File: src/rtl/fix_if.sv
// Bundle of application, TOE and outbound-FIFO signals around the FIX session engine.
// Handshake: no backpressure anywhere; valid_i qualifies message_i in its cycle, and
// send_message_valid_o qualifies message_o in its cycle; the receiver must take every byte.
interface fix_if;
  logic       connect_i;
  logic [1:0] connect_to_host_i;
  logic       connected_i;
  logic [1:0] connected_host_addr_i;
  logic [7:0] message_i;
  logic       valid_i;
  logic       new_message_i;
  logic       connect_req_o;
  logic       disconnect_o;
  logic [1:0] connect_addr_o;
  logic [1:0] disconnect_host_num_o;
  logic       send_message_valid_o;
  logic [7:0] message_o;
  logic       message_received_o;

  modport master (
    output connect_i, connect_to_host_i, connected_i, connected_host_addr_i,
           message_i, valid_i, new_message_i,
    input  connect_req_o, disconnect_o, connect_addr_o, disconnect_host_num_o,
           send_message_valid_o, message_o, message_received_o
  );

  modport slave (
    input  connect_i, connect_to_host_i, connected_i, connected_host_addr_i,
           message_i, valid_i, new_message_i,
    output connect_req_o, disconnect_o, connect_addr_o, disconnect_host_num_o,
           send_message_valid_o, message_o, message_received_o
  );
endinterface

File: src/rtl/fix_top.sv
// FIX session engine: connect/logon/heartbeat/logout sequencing, 22-byte outbound
// frame generator and a tag/value inbound parser that reports each completed message.
module fix_top #(
  parameter int HB_CYCLES    = 1000,
  parameter int CONN_TIMEOUT = 256
) (
  input  logic       clk,
  input  logic       rst,
  fix_if.slave       bus,
  output logic [2:0] state_dbg
);
  localparam logic [7:0] SOH  = 8'h01;
  localparam int         TMAX = (HB_CYCLES > CONN_TIMEOUT) ? HB_CYCLES : CONN_TIMEOUT;
  localparam int         TW   = $clog2(TMAX + 1);

  typedef enum logic [2:0] {
    S_IDLE, S_WAIT_CONN, S_SEND_LOGON, S_WAIT_LOGON, S_ACTIVE, S_SEND_LOGOUT, S_DISCONNECT
  } state_t;

  state_t        state;
  logic [TW-1:0] timer;
  logic          logout_req;
  logic          tx_busy;
  logic [4:0]    tx_idx;
  logic [7:0]    tx_type;
  logic [7:0]    tx_sum;
  logic          tx_last;
  logic          logout_now;
  logic [7:0]    tx_byte;

  logic       in_value, first_val;
  logic [7:0] tag_a, tag_b, cap_type, rx_type;
  logic [1:0] tag_len;
  logic       c_in_value, c_first;
  logic [7:0] c_tag_a, c_tag_b, c_type;
  logic [1:0] c_tag_len;
  logic       tag_is_35, tag_is_10;

  assign state_dbg = state;

  // Checksum digits are valid at idx 18: tx_sum holds bytes 0..14 from idx 15 on.
  function automatic logic [7:0] frame_byte(input logic [4:0] idx, input logic [7:0] t,
                                            input logic [7:0] sum);
    case (idx)
      5'd0:  frame_byte = "8";
      5'd1:  frame_byte = "=";
      5'd2:  frame_byte = "F";
      5'd3:  frame_byte = "I";
      5'd4:  frame_byte = "X";
      5'd5:  frame_byte = ".";
      5'd6:  frame_byte = "4";
      5'd7:  frame_byte = ".";
      5'd8:  frame_byte = "2";
      5'd10: frame_byte = "3";
      5'd11: frame_byte = "5";
      5'd12: frame_byte = "=";
      5'd13: frame_byte = t;
      5'd15: frame_byte = "1";
      5'd16: frame_byte = "0";
      5'd17: frame_byte = "=";
      5'd18: frame_byte = 8'h30 + (sum / 8'd100);
      5'd19: frame_byte = 8'h30 + ((sum / 8'd10) % 8'd10);
      5'd20: frame_byte = 8'h30 + (sum % 8'd10);
      default: frame_byte = SOH;
    endcase
  endfunction

  assign tx_byte    = frame_byte(tx_idx, tx_type, tx_sum);
  assign tx_last    = tx_busy && (tx_idx == 5'd21);
  assign logout_now = !bus.connect_i || logout_req ||
                      (bus.message_received_o && rx_type == "5");

  always_ff @(posedge clk or negedge rst) begin
    if (!rst) begin
      state                     <= S_IDLE;
      timer                     <= '0;
      logout_req                <= 1'b0;
      tx_busy                   <= 1'b0;
      tx_idx                    <= '0;
      tx_type                   <= '0;
      tx_sum                    <= '0;
      bus.connect_req_o         <= 1'b0;
      bus.disconnect_o          <= 1'b0;
      bus.connect_addr_o        <= '0;
      bus.disconnect_host_num_o <= '0;
      bus.send_message_valid_o  <= 1'b0;
      bus.message_o             <= '0;
    end else begin
      bus.connect_req_o <= 1'b0;
      bus.disconnect_o  <= 1'b0;
      // Frame generator runs to completion regardless of state changes.
      if (tx_busy) begin
        bus.send_message_valid_o <= 1'b1;
        bus.message_o            <= tx_byte;
        if (tx_idx <= 5'd14) tx_sum <= tx_sum + tx_byte;
        if (tx_last) tx_busy <= 1'b0;
        else         tx_idx  <= tx_idx + 5'd1;
      end else begin
        bus.send_message_valid_o <= 1'b0;
        bus.message_o            <= '0;
      end

      if (state != S_IDLE && state != S_WAIT_CONN && !bus.connected_i) begin
        state <= S_IDLE;
      end else begin
        case (state)
          S_IDLE: if (bus.connect_i && !tx_busy) begin
            bus.connect_addr_o <= bus.connect_to_host_i;
            bus.connect_req_o  <= 1'b1;
            timer              <= '0;
            state              <= S_WAIT_CONN;
          end
          S_WAIT_CONN: begin
            if (!bus.connect_i) state <= S_IDLE;
            else if (bus.connected_i && bus.connected_host_addr_i == bus.connect_addr_o) begin
              tx_busy <= 1'b1; tx_idx <= '0; tx_sum <= '0; tx_type <= "A";
              state   <= S_SEND_LOGON;
            end else if (timer == TW'(CONN_TIMEOUT - 1)) state <= S_IDLE;
            else timer <= timer + 1'b1;
          end
          S_SEND_LOGON: if (tx_last) begin
            timer <= '0;
            state <= S_WAIT_LOGON;
          end
          S_WAIT_LOGON: begin
            if (bus.message_received_o && rx_type == "A") begin
              timer      <= TW'(HB_CYCLES - 1);
              logout_req <= 1'b0;
              state      <= S_ACTIVE;
            end else if (!bus.connect_i || timer == TW'(CONN_TIMEOUT - 1)) begin
              tx_busy <= 1'b1; tx_idx <= '0; tx_sum <= '0; tx_type <= "5";
              state   <= S_SEND_LOGOUT;
            end else timer <= timer + 1'b1;
          end
          S_ACTIVE: begin
            if (bus.message_received_o && rx_type == "5") logout_req <= 1'b1;
            if (tx_busy) timer <= TW'(HB_CYCLES - 1);
            else if (logout_now) begin
              tx_busy <= 1'b1; tx_idx <= '0; tx_sum <= '0; tx_type <= "5";
              state   <= S_SEND_LOGOUT;
            end else if (timer == '0) begin
              tx_busy <= 1'b1; tx_idx <= '0; tx_sum <= '0; tx_type <= "0";
            end else timer <= timer - 1'b1;
          end
          S_SEND_LOGOUT: if (tx_last) state <= S_DISCONNECT;
          S_DISCONNECT: begin
            bus.disconnect_o          <= 1'b1;
            bus.disconnect_host_num_o <= bus.connect_addr_o;
            state                     <= S_IDLE;
          end
          default: state <= S_IDLE;
        endcase
      end
    end
  end

  // Parser view after an optional same-cycle clear by new_message_i.
  always_comb begin
    c_in_value = in_value;
    c_first    = first_val;
    c_tag_a    = tag_a;
    c_tag_b    = tag_b;
    c_tag_len  = tag_len;
    c_type     = cap_type;
    if (bus.new_message_i) begin
      c_in_value = 1'b0;
      c_first    = 1'b0;
      c_tag_a    = '0;
      c_tag_b    = '0;
      c_tag_len  = '0;
      c_type     = '0;
    end
  end

  assign tag_is_35 = (c_tag_len == 2'd2) && (c_tag_a == "3") && (c_tag_b == "5");
  assign tag_is_10 = (c_tag_len == 2'd2) && (c_tag_a == "1") && (c_tag_b == "0");

  always_ff @(posedge clk or negedge rst) begin
    if (!rst) begin
      in_value               <= 1'b0;
      first_val              <= 1'b0;
      tag_a                  <= '0;
      tag_b                  <= '0;
      tag_len                <= '0;
      cap_type               <= '0;
      rx_type                <= '0;
      bus.message_received_o <= 1'b0;
    end else begin
      bus.message_received_o <= 1'b0;
      in_value  <= c_in_value;
      first_val <= c_first;
      tag_a     <= c_tag_a;
      tag_b     <= c_tag_b;
      tag_len   <= c_tag_len;
      cap_type  <= c_type;
      if (bus.valid_i) begin
        if (!c_in_value) begin
          if (bus.message_i == "=") begin
            in_value  <= 1'b1;
            first_val <= 1'b1;
          end else if (bus.message_i == SOH) begin
            tag_len <= '0;
          end else begin
            tag_a   <= c_tag_b;
            tag_b   <= bus.message_i;
            tag_len <= (c_tag_len == 2'd3) ? 2'd3 : c_tag_len + 2'd1;
          end
        end else if (bus.message_i == SOH) begin
          in_value  <= 1'b0;
          first_val <= 1'b0;
          tag_len   <= '0;
          if (tag_is_10) begin
            bus.message_received_o <= 1'b1;
            rx_type                <= c_type;
            cap_type               <= '0;
          end
        end else begin
          first_val <= 1'b0;
          if (c_first && tag_is_35) cap_type <= bus.message_i;
        end
      end
    end
  end
endmodule

File: src/flat_wrapper.sv
// flat-port wrapper written by rule: the top's interface ports become plain ports
module fix_top_flat 
#(
  parameter int HB_CYCLES    = 1000,
  parameter int CONN_TIMEOUT = 256
)
  (clk, rst, state_dbg, bus_connect_i, bus_connect_to_host_i, bus_connected_i, bus_connected_host_addr_i, bus_message_i, bus_valid_i, bus_new_message_i, bus_connect_req_o, bus_disconnect_o, bus_connect_addr_o, bus_disconnect_host_num_o, bus_send_message_valid_o, bus_message_o, bus_message_received_o);
  fix_if bus_i ();
  input  logic clk;
  input  logic rst;
  output logic [2:0] state_dbg;
  input wire logic [$bits(bus_i.connect_i)-1:0] bus_connect_i;
  input wire logic [$bits(bus_i.connect_to_host_i)-1:0] bus_connect_to_host_i;
  input wire logic [$bits(bus_i.connected_i)-1:0] bus_connected_i;
  input wire logic [$bits(bus_i.connected_host_addr_i)-1:0] bus_connected_host_addr_i;
  input wire logic [$bits(bus_i.message_i)-1:0] bus_message_i;
  input wire logic [$bits(bus_i.valid_i)-1:0] bus_valid_i;
  input wire logic [$bits(bus_i.new_message_i)-1:0] bus_new_message_i;
  output wire logic [$bits(bus_i.connect_req_o)-1:0] bus_connect_req_o;
  output wire logic [$bits(bus_i.disconnect_o)-1:0] bus_disconnect_o;
  output wire logic [$bits(bus_i.connect_addr_o)-1:0] bus_connect_addr_o;
  output wire logic [$bits(bus_i.disconnect_host_num_o)-1:0] bus_disconnect_host_num_o;
  output wire logic [$bits(bus_i.send_message_valid_o)-1:0] bus_send_message_valid_o;
  output wire logic [$bits(bus_i.message_o)-1:0] bus_message_o;
  output wire logic [$bits(bus_i.message_received_o)-1:0] bus_message_received_o;
  assign bus_i.connect_i = bus_connect_i;
  assign bus_i.connect_to_host_i = bus_connect_to_host_i;
  assign bus_i.connected_i = bus_connected_i;
  assign bus_i.connected_host_addr_i = bus_connected_host_addr_i;
  assign bus_i.message_i = bus_message_i;
  assign bus_i.valid_i = bus_valid_i;
  assign bus_i.new_message_i = bus_new_message_i;
  assign bus_connect_req_o = bus_i.connect_req_o;
  assign bus_disconnect_o = bus_i.disconnect_o;
  assign bus_connect_addr_o = bus_i.connect_addr_o;
  assign bus_disconnect_host_num_o = bus_i.disconnect_host_num_o;
  assign bus_send_message_valid_o = bus_i.send_message_valid_o;
  assign bus_message_o = bus_i.message_o;
  assign bus_message_received_o = bus_i.message_received_o;
  fix_top #(.HB_CYCLES(HB_CYCLES), .CONN_TIMEOUT(CONN_TIMEOUT)) u_core (.clk(clk), .rst(rst), .bus(bus_i), .state_dbg(state_dbg));
endmodule
File: config.mk
export PLATFORM = ihp-sg13g2
export DESIGN_NAME = fix_top_flat
export DESIGN_NICKNAME = d
export VERILOG_FILES = /design/src/rtl/fix_if.sv /design/src/rtl/fix_top.sv /design/src/flat_wrapper.sv
export SDC_FILE = /design/constraint.sdc
export NUM_CORES = 1
export LEC_CHECK = 0
export BUFFER_PORTS_ARGS = -buffer_cell sg13g2_buf_2
export CELL_PAD_IN_SITES_DETAIL_PLACEMENT = 1
export CELL_PAD_IN_SITES_GLOBAL_PLACEMENT = 1
export CORE_MARGIN = 20
export CORE_UTILIZATION = 25
export CTS_BUF_LIST = sg13g2_buf_8
export CTS_CLUSTER_DIAMETER = 120
export DETAILED_ROUTE_END_ITERATION = 10
export PLACE_DENSITY_LB_ADDON = 0.3
export SYNTH_ARGS = -nofsm -noshare
export SYNTH_HDL_FRONTEND = slang
export SYNTH_SLANG_ARGS = --single-unit
export TNS_END_PERCENT = 20
File: constraint.sdc
create_clock -name clk -period 4.04 [get_ports clk]
set_input_delay 0.404 -clock clk [delete_from_list [all_inputs] [get_ports clk]]
set_output_delay 0.404 -clock clk [all_outputs]
set_load 0.01 [all_outputs]
Yosys cells after proc, flatten, opt, wreduce, memory -nomap -nowiden
Index checks and enable logic that the tools add are counted.
- flip-flop bits (word level): 88
- logic and storage cells: 240
- input port bits: 18
- memory bits (read-only): 0
- output and inout port bits: 19
- bits in writable memories: 0
- memories kept: 0
- latch bits: 0
- multipliers: 0
- reductions and logical operators: 34
- div/mod/pow operators: 4
- order comparisons: 1
- bitwise logic cells: 1
- add/subtract/negate cells: 8
- shift-type cells: 0
- mux-type cells: 111
- equality and inequality tests: 60
- operators with widths (kind ; number):
    $mux W8 ; 34
    $pmux W8 S16 ; 1
    $mux W10 ; 10
    $mux W5 ; 10
    $pmux W10 S5 ; 1
    $eq A8 B6 Y1 const B ; 6
    $pmux W8 S3 ; 2
    $mux W3 ; 11
    $mux W1 ; 31
    $eq A5 B4 Y1 const B ; 6
    $eq A5 B5 Y1 const B ; 6
    $add A6 B8 Y8 const A ; 3
    $eq A5 B3 Y1 const B ; 4
    $ne A3 B1 Y1 const B ; 6
    $pmux W3 S6 ; 1
    $mod A8 B4 Y8 const B ; 2
    $pmux W5 S3 ; 1
    $mux W2 ; 7
    $logic_and A1 B1 Y1 ; 12
    $ne A2 B1 Y1 const B ; 6
    $add A10 B1 Y10 const B ; 1
    $eq A10 B8 Y1 const B ; 1
    $eq A5 B2 Y1 const B ; 2
    $logic_not A10 Y1 ; 1
    other kinds (38) ; 54

Longest topological paths before layout
Gate-level depths: netlist of the first run.
- depth in word-level cells: 12
- mapped depth: 17
- depth with buffers taken out: 13

Least setup slack after synthesis of the first run
No wires, ideal clock.
- path kind: reg-to-reg
- start: register u_core.tx_sum[2]
- end: register u_core.tx_sum[7]
- cell stages (with the launch flop): 16
- library setup time: 0.125 ns
- slack: 1.902 ns
- data required time: 3.915 ns
- buffers on the path: 2
- period minus slack after synthesis: 2.138 ns
- arrival: 2.013 ns
- cells stage by stage: dfrbpq_1 buf_8 nor2b_2 xnor2_1 a221oi_1 and2_2 or4_1 o21ai_1 nand2_2 a221oi_1 buf_2 o21ai_1 a221oi_1 o21ai_1 a221oi_1 a21oi_1
- word-level cells in the longest chain between the ends: 12
- elaborated cells on any way between the ends: 20
- those cells by class: add/sub (4); div (4); mux (12)
- RTL lines (element ; RTL line ; RTL):
    start: declaration ; fix_top.sv:26 ; logic [7:0] tx_sum;
    start signal: assignment ; fix_top.sv:95 ; if (tx_idx <= 5'd14) tx_sum <= tx_sum + tx_byte;
    $div A8 B4 Y8 ; fix_top.sv:62 ; 5'd19: frame_byte = 8'h30 + ((sum / 8'd10) % 8'd10);
    $mod A8 B4 Y8 ; fix_top.sv:62 ;
    $add A6 B8 Y8 ; fix_top.sv:62 ;
    $pmux W8 S16 ; fix_top.sv:44 ; case (idx)
    $add A8 B8 Y8 * ; fix_top.sv:95 ;
    $mux W8 * ; fix_top.sv:95 ;
    $mux W8 * ; fix_top.sv:92 ; if (tx_busy) begin
    $mux W8 ; fix_top.sv:141 ; end else if (timer == '0) begin
    $mux W8 ; fix_top.sv:138 ; else if (logout_now) begin
    $mux W8 ; fix_top.sv:137 ; if (tx_busy) timer <= TW'(HB_CYCLES - 1);
    $pmux W8 S3 ; fix_top.sv:106 ; case (state)
    $mux W8 * ; fix_top.sv:103 ; if (state != S_IDLE && state != S_WAIT_CONN && !bus.connected_i) begin
Mark *: on every way between the ends. The rest lies on a longest branch, timed or not.
A chain may end at the register's enable or synchronous reset.

Worst setup path after layout of the first run
Ends and elaborated chain as after synthesis.

==> impl_metrics.csv, run 1 <==
group,metric,value,unit
yosys,synth_fp_nets,799,
clock_network,insertion_delay,0.24,ns
critical_path,start_kind,"flop",
route,dr_wl_metal3,11000,um
route,dr.pass1.iters,4,
place,portBuffers,35,
route,route.metal4.wl,265,um
job,drv_cap,0,
yosys,synth_comb_area_leader,"simple AND/OR/NAND/NOR gates",
route,wl_per_cell,27.8,um
sta,setup_viol,0,
place,dpl-instance-area,10800,um^2
clock_network,cts_tree,"done",
clock_network,root_buffer,"buf_8",
status,violations,"max-fanout violations",
clock_network,clock_path_buffers,2,
yosys,yosys.area_share.simple,28.5,%
global_routing,grt_max_degree,17,
critical_path,worstSetupEndpointType,"flop",
sta,fmax,337,MHz
route,viasPerCell,6.49,
finish,fill_cells,3126,
min_path,hold_path.class,"reg2reg",
global_routing,grt_pass1_wl,38500,um
status,outcome,"complete, but fails checks",
yosys,synth_top_area_share,38.3,%
die,io_pins,37,
yosys,synth_compound_area_share,19.4,%
route,vias,5497,
die,tap_cells,0,
sta,fin_crit,2.97,ns
yosys,synth_warnings,1,
sta,drv_fanout,1,
global_routing,antenna_found_initial,0,
sta,relSlewSlack,79.4,%
yosys,synth_largest_area_cell,"dfrbpq_1",
place,place_congestion,0.502,
sta,finalCritPeriodShare,73.4,%
power_and_ir_drop,finalPower,3.90,mW
route,wl_metal2,12200,um
finish,area_delta_synth_final,5.90,%
yosys,synth_xor_area_share,2.46,%
finish,nets,854,
sta,rsz0062_at_grt,"false",
sta,finalHoldViolations,0,
yosys,syn_area,10600,um^2
die,dieArea,60500,um^2
critical_path,crit_start,"u_core.tx_sum[2]$_DFF_PN0_",
yosys,ys_top_cells_by_count,"83 x dfrbpq_1, 82 x o21ai_1, 81 x nor2_1, 70 x nand2_1, 61 x a21oi_1",
route,drcViolationCount,0,
global_routing,overflow,0,
yosys,syn_area_per_cell,13.6,um^2
yosys,synthDistinctLibCells,35,
finish,fin_area,11200,um^2
clock_network,cts_hold_buf,0,
clock_network,post-cts-setup-buffers,0,
power_and_ir_drop,power.leakage,1830,nW
clock_network,htreeDepth,4,
global_routing,grt_pass1_vias,5939,
critical_path,criticalPathCategory,"reg2reg",
finish,antenna_cells,0,
sta,worstMarginPinSlew,0.515,ns
die,coreArea,41200,um^2
die,dieWidth,246,um
yosys,synth_ff_type,"dfrbpq_1",
route,postRouteAntennaNets,0,
sta,fin_tns_setup,0,ns
power_and_ir_drop,power_density,347,nW/um^2
yosys,syn-instance-count,781,
place,dp_hpwl,18400,um
clock_network,clkTransAtPathRegs,0.03,ns
place,dp_slack,1.11,ns
yosys,yosys-top-cells-area,"dfrbpq_1 38%, o21ai_1 7.0%, nor2_1 5.5%, a21oi_1 5.2%, nand2_1 4.8%",
sta,slew_viol_final,0,
route,drtIter0Drc,203,
die,start_util,25.8,%
sta,fin_ws,1.07,ns
yosys,ys_ff_latch,83,
critical_path,crit_required,4.15,ns
min_path,hp-start,"u_core.rx_type[7]$_DFFE_PN0P_",
critical_path,worstPathArrival,3.08,ns
yosys,ys_seq_area_share,38.3,%
route,drt_wl_total,23500,um
clock_network,cts.sinks,83,
global_routing,track_usage,5.29,%
sta,fin_worst_skew,0.00633,ns
power_and_ir_drop,vdd_ir_drop_max,3710,uV
die,rows,53,
die,die_y,246,um
critical_path,crit_fanout,8,
finish,drive_gt1_share,6.85,%
clock_network,cts_inserted_buffers,17,
yosys,synthMuxAreaShare,2.74,%
yosys,yosysMostFrequentCell,"dfrbpq_1",
critical_path,rr_startpoint,"u_core.tx_sum[2]$_DFF_PN0_",
clock_network,cts_resized,0,
-- metrics by stage --
step                      util (%)  instances  hold WS, ns
after floorplan                  -        781        0.191
after detailed placement      26.1        817        0.279
after global placement        26.1        817        0.274
final                         27.3        847        0.285
after global routing          27.3        847        0.305
after CTS                     27.3        847        0.288
-- power breakdown --
part           switching, mW  internal (mW)
Clock                  0.237          0.316
Combinational           1.09          0.702
Sequential             0.144           1.42
-- state kept, by name (all words and copies together) (netlist names) --
signal	count
u_core.tx_type	4
u_core.timer	10
u_core.first_val	1
u_core.tx_busy	1
u_core.cap_type	8
u_core.bus.disconnect_o	1
u_core.state_dbg	3
u_core.bus.message_received_o	1
u_core.bus.disconnect_host_num_o	2
u_core.in_value	1
u_core.tx_idx	5
u_core.logout_req	1
u_core.bus.connect_addr_o	2
u_core.bus.send_message_valid_o	1
u_core.tag_b	8
u_core.tag_a	8
u_core.bus.message_o	7
u_core.rx_type	8
u_core.tx_sum	8
u_core.tag_len	2
u_core.bus.connect_req_o	1
-- final timing paths --
check | to | slack, ns | cells after the start
setup / recovery | u_core.tx_sum[7]$_DFF_PN0_ | 1.07 | 15
hold / removal | u_core.rx_type[7]$_DFFE_PN0P_ | 0.29 | 2
setup reg to reg | u_core.tx_sum[7]$_DFF_PN0_ | 1.07 | 15
hold reg to reg | u_core.rx_type[7]$_DFFE_PN0P_ | 0.29 | 2
max in group asynchronous | u_core.bus.message_received_o$_DFF_PN0_ | 2.66 | 5
min in group asynchronous | u_core.state_dbg[2]$_DFFE_PN0P_ | 0.37 | 1
-- area by class of cell --
type,instances,area [um^2],area share (%)
multi-input cells,586,5640,50.2
flip-flops and latches,83,4070,36.2
repair buffers,101,797,7.09
clock buffers,17,401,3.57
inverters,46,254,2.26
clock inverters,13,70.8,0.630
tie cells,1,7.26,0.0646
-- logic make-up after synthesis --
| kind of cell | after synthesis |
|---|---|
| DFF | 83 |
| and+or+nand+nor | 346 |
| buffers and inverters | 111 |
| AOI/OAI and AO/OA | 206 |
| other | 1 |
| muxes | 16 |
| xor gates and xnor gates | 18 |
-- placed cells by master, fill, tap and decap left out --
| cell type | count |
|---|---|
| dfrbpq_1 | 83 |
| o21ai_1 | 82 |
| nor2_1 | 81 |
| nand2_1 | 70 |
| buf_1 | 66 |
| a21oi_1 | 61 |
| inv_1 | 57 |
| a22oi_1 | 38 |
| nor2b_1 | 36 |
| buf_2 | 35 |
| nand3_1 | 32 |
| nand2b_1 | 30 |
| and2_1 | 23 |
| buf_8 | 17 |
| mux2_1 | 16 |
| a221oi_1 | 15 |
| nor4_1 | 13 |
| nor3_1 | 13 |
| xnor2_1 | 13 |
| nand4_1 | 12 |
| a21o_1 | 9 |
| or2_1 | 7 |
| and3_1 | 6 |
| nand3b_1 | 6 |
| or3_1 | 6 |
| xor2_1 | 5 |
| and4_1 | 4 |
| or4_1 | 4 |
| inv_2 | 2 |
| nor2b_2 | 1 |
| and2_2 | 1 |
| a21oi_2 | 1 |
| nand2_2 | 1 |
| tielo | 1 |
-- worst max-delay path, cell delays in order (launching register included) --
cell	delay, ns
dfrbpq_1	0.26
buf_1	0.17
buf_1	0.14
nor2b_2	0.18
xnor2_1	0.12
a221oi_1	0.10
and2_2	0.13
or4_1	0.19
o21ai_1	0.20
nand2_2	0.09
a221oi_1	0.37
o21ai_1	0.19
a221oi_1	0.30
o21ai_1	0.14
a221oi_1	0.17
a21oi_1	0.09
-- metal layers --
metal	global-route usage, %	part of all wire, %
Metal3	8.84	47
Metal5	0	0
Metal4	0.0933	1.1
Metal2	12.6	52
Note: power is estimated with default switching activity, not from simulation.
==> run 2, diff against run 1 <==
Settings changed: ABC_AREA from default to 1.
Clock period 4.04 ns to 2.64 ns, I/O delays scaled along.
==> run 2 against run 1 <==
Compared with the run above:
- the flow still finishes with violations (max-fanout violations)
- sequential power rose by 46%
- sequential share of layout area rose by 2.8 points
- routed wire length decreased by 13%
- total power increased by 41%
- combinational power increased by 34%
- sequential cell count stayed put
==> impl_metrics.csv, run 2 <==
group,metric,value,unit
status,outcome,"complete, but fails checks",
status,violations,"max-fanout violations",
yosys,synth_compound_area_share,15.3,%
global_routing,overflow,0,
power_and_ir_drop,swShare,35.4,%
sta,fin_worst_skew,0.00553,ns
power_and_ir_drop,pwr-share-comb,43.5,%
yosys,yosysMostFrequentCell,"nand2_1",
power_and_ir_drop,seqPwrFrac,41.1,%
yosys,yosys-top-cells-area,"dfrbpq_1 43%, nand2_1 8.7%, o21ai_1 8.0%, nor2_1 6.4%, inv_1 5.9%",
power_and_ir_drop,p_int,3.56,mW
yosys,synth_top_area_share,43.4,%
sta,whs,0.191,ns
route,viasPerCell,5.86,
yosys,synthDistinctLibCells,32,
clock_network,insertion_delay,0.23,ns
route,dr.max_layer_used,"Metal4",
die,dieArea,54600,um^2
route,wl_per_cell,24.9,um
critical_path,start_kind,"flop",
clock_network,cts.sinks,83,
yosys,syn_area_per_cell,13.1,um^2
place,dp_hpwl,16100,um
route,dr.pass1.iters,4,
critical_path,worstPathArrival,2.66,ns
place,dp_cells,771,
sta,drv_fanout,1,
finish,final_cell_mix,"114 x inv_1, 110 x nand2_1, 83 x nor2_1, 83 x o21ai_1, 80 x dfrbpq_1",
finish,largest_register_ff_count,10,
die,tap_cells,0,
sta,fmax,393,MHz
critical_path,crit_fanout,4,
yosys,synth_xor_area_share,2.01,%
critical_path,worstSetupEndpointType,"flop",
die,rows,50,
yosys,synth_warnings,1,
clock_network,clock_path_buffers,2,
finish,drive_gt1_share,11.2,%
power_and_ir_drop,power_density,528,nW/um^2
global_routing,grt_pass1_wl,32600,um
clock_network,cts_inserted_buffers,17,
sta,finalCritPeriodShare,96.3,%
yosys,ys_seq_area_share,43.4,%
finish,area_delta_synth_final,11.5,%
route,drtIter0Drc,160,
critical_path,criticalPathCategory,"reg2reg",
die,die_y,234,um
route,wl_metal2,10800,um
place,portBuffers,35,
sta,relSlewSlack,78.7,%
place,place_congestion,0.497,
power_and_ir_drop,pwr-share-clk,15.4,%
yosys,synth_ff_type,"dfrbpq_1",
yosys,ys_top_cells_by_count,"112 x nand2_1, 101 x inv_1, 83 x dfrbpq_1, 83 x nor2_1, 83 x o21ai_1",
sta,finalHoldViolations,0,
sta,setup_viol,0,
finish,nets,827,
sta,slew_viol_final,0,
die,coreArea,36500,um^2
power_and_ir_drop,vdd_ir_drop_max,5930,uV
critical_path,cpMostUsedCell,"nand2_2",
yosys,synthMuxAreaShare,1.36,%
power_and_ir_drop,netSwitchingPower,1.96,mW
global_routing,antenna_found_initial,0,
clock_network,cts_tree,"done",
finish,multi_input_area,4550,um^2
die,io_pins,37,
finish,seq_area,4070,um^2
finish,fin_area,10400,um^2
yosys,synth_comb_area_leader,"simple AND/OR/NAND/NOR gates",
die,dieWidth,234,um
yosys,syn-instance-count,717,
finish,final_common_cell,"inv_1",
route,route.metal4.wl,147,um
critical_path,cp_slowest_stage_delay,0.23,ns
clock_network,clkTransAtPathRegs,0.03,ns
global_routing,grt_pass1_vias,5238,
sta,worstMarginPinSlew,0.533,ns
finish,fill_cells,2779,
route,dr_wl_metal3,9420,um
finish,regMostFlops,"u_core.timer",
clock_network,htreeDepth,4,
sta,rsz0062_at_grt,"true",
die,start_util,25.7,%
global_routing,grt_max_degree,17,
global_routing,track_usage,5.09,%
route,drt_wl_total,20400,um
place,dpl-instance-area,9810,um^2
yosys,ys_ff_latch,83,
clock_network,root_buffer,"buf_8",
finish,antenna_cells,0,
route,vias,4803,
critical_path,cp_slowest_cell,"dfrbpq_2",
yosys,synth_fp_nets,735,
min_path,hold_path.class,"in2reg",
yosys,syn_area,9370,um^2
power_and_ir_drop,power.leakage,1590,nW
critical_path,crit_required,2.75,ns
route,postRouteAntennaNets,0,
critical_path,r2r_setup_slack,0.1,ns
clock_network,cts_hold_buf,0,
yosys,synth_largest_area_cell,"dfrbpq_1",
route,drcViolationCount,0,
yosys,yosys.area_share.simple,29.8,%
job,drv_cap,0,
finish,instances_no_fill,820,
sta,fin_crit,2.54,ns
run 2: cell count changes after synthesis, moves of 18 or more:
cell and delta:
nand2_2 +20, inv_1 +57, nand2_1 +42, a22oi_1 -32, buf_1 -24, and2_1 -18
nor2b_1 -26
run 2: kinds of logic (layout without fill, tap and decap cells):
family                 Yosys count  count (layout)
flip-flops                      83              83
multiplexers                     7               7
other                            1               1
AO/OA/AOI/OAI                  152             152
buffers and inverters          126             229
AND/OR/NAND/NOR                335             335
XOR/XNOR                        13              13
run 2: area by class of cell:
cell class | instances | share of cell area, %
Timing Repair Buffer | 95 | 7.24
Clock buffer | 17 | 3.84
Clock inverter | 13 | 0.678
Multi-Input combinational cell | 507 | 43.6
Tie cell | 1 | 0.0695
Inverter | 104 | 5.58
Sequential cell | 83 | 39.0
run 2: path summary, 6_finish.rpt:
kind / endpoint / cells after the start / start
hold / removal: u_core.tag_len[1]$_DFF_PN0_ / 2 / bus_valid_i
setup reg to reg: u_core.tx_sum[7]$_DFF_PN0_ / 29 / u_core.tx_sum[5]$_DFF_PN0_
setup / recovery: u_core.tx_sum[7]$_DFF_PN0_ / 29 / u_core.tx_sum[5]$_DFF_PN0_
min in group asynchronous: u_core.timer[6]$_DFFE_PN0P_ / 1 / rst
max in group asynchronous: u_core.tx_idx[2]$_DFF_PN0_ / 4 / rst
hold reg to reg: u_core.rx_type[3]$_DFFE_PN0P_ / 2 / u_core.rx_type[3]$_DFFE_PN0P_
run 2: power groups by stage:
| stage | registers, mW | logic, mW | clock network (mW) |
|---|---|---|---|
| final | 2.27 | 2.40 | 0.851 |
| after global routing | 2.29 | 2.75 | 0.924 |
| after CTS | 2.27 | 2.28 | 0.880 |
| after detailed placement | 2.28 | 2.26 | 0 |
| after global placement | 2.28 | 2.25 | 0 |
| after floorplan | 2.23 | 1.73 | 0 |
run 2: metrics by stage:
step           setup TNS (ns)  utilization, %  total power, mW  setup WS (ns)
4_1_cts                     0            28.2             5.43         0.0290
5_1_grt                -0.580            28.6             5.96         -0.205
6_report                    0            28.6             5.52         0.0985
3_5_place_dp         -0.00576            26.9             4.54       -0.00576
3_3_place_gp                0            26.9             4.53         0.0925
2_1_floorplan               0               -             3.96          0.299
run 2: repair_timing:
action                                  CTS  global route
gates cloned                              0             0
pin swaps                                 2             7
endpoints found under the setup margin    2             4
gates resized for setup                   2             7
setup buffers                             1            18
hold endpoints to repair                  0             0
run 2: worst max-delay path, delay by kind of cell (launching register included):
kind,cells,cell delay (ns)
flops,1,0.23
buf+inv,4,0.27
xor+xnor,1,0.11
simple gates,22,1.63
compound gates,2,0.19
run 2: routing by layer:
layer | vias to the layer above | global-route usage, %
Metal5 | - | 0
Metal1 | 2594 | -
Metal3 | 20 | 8.82
Metal2 | 2189 | 11.8
Metal4 | 0 | 0
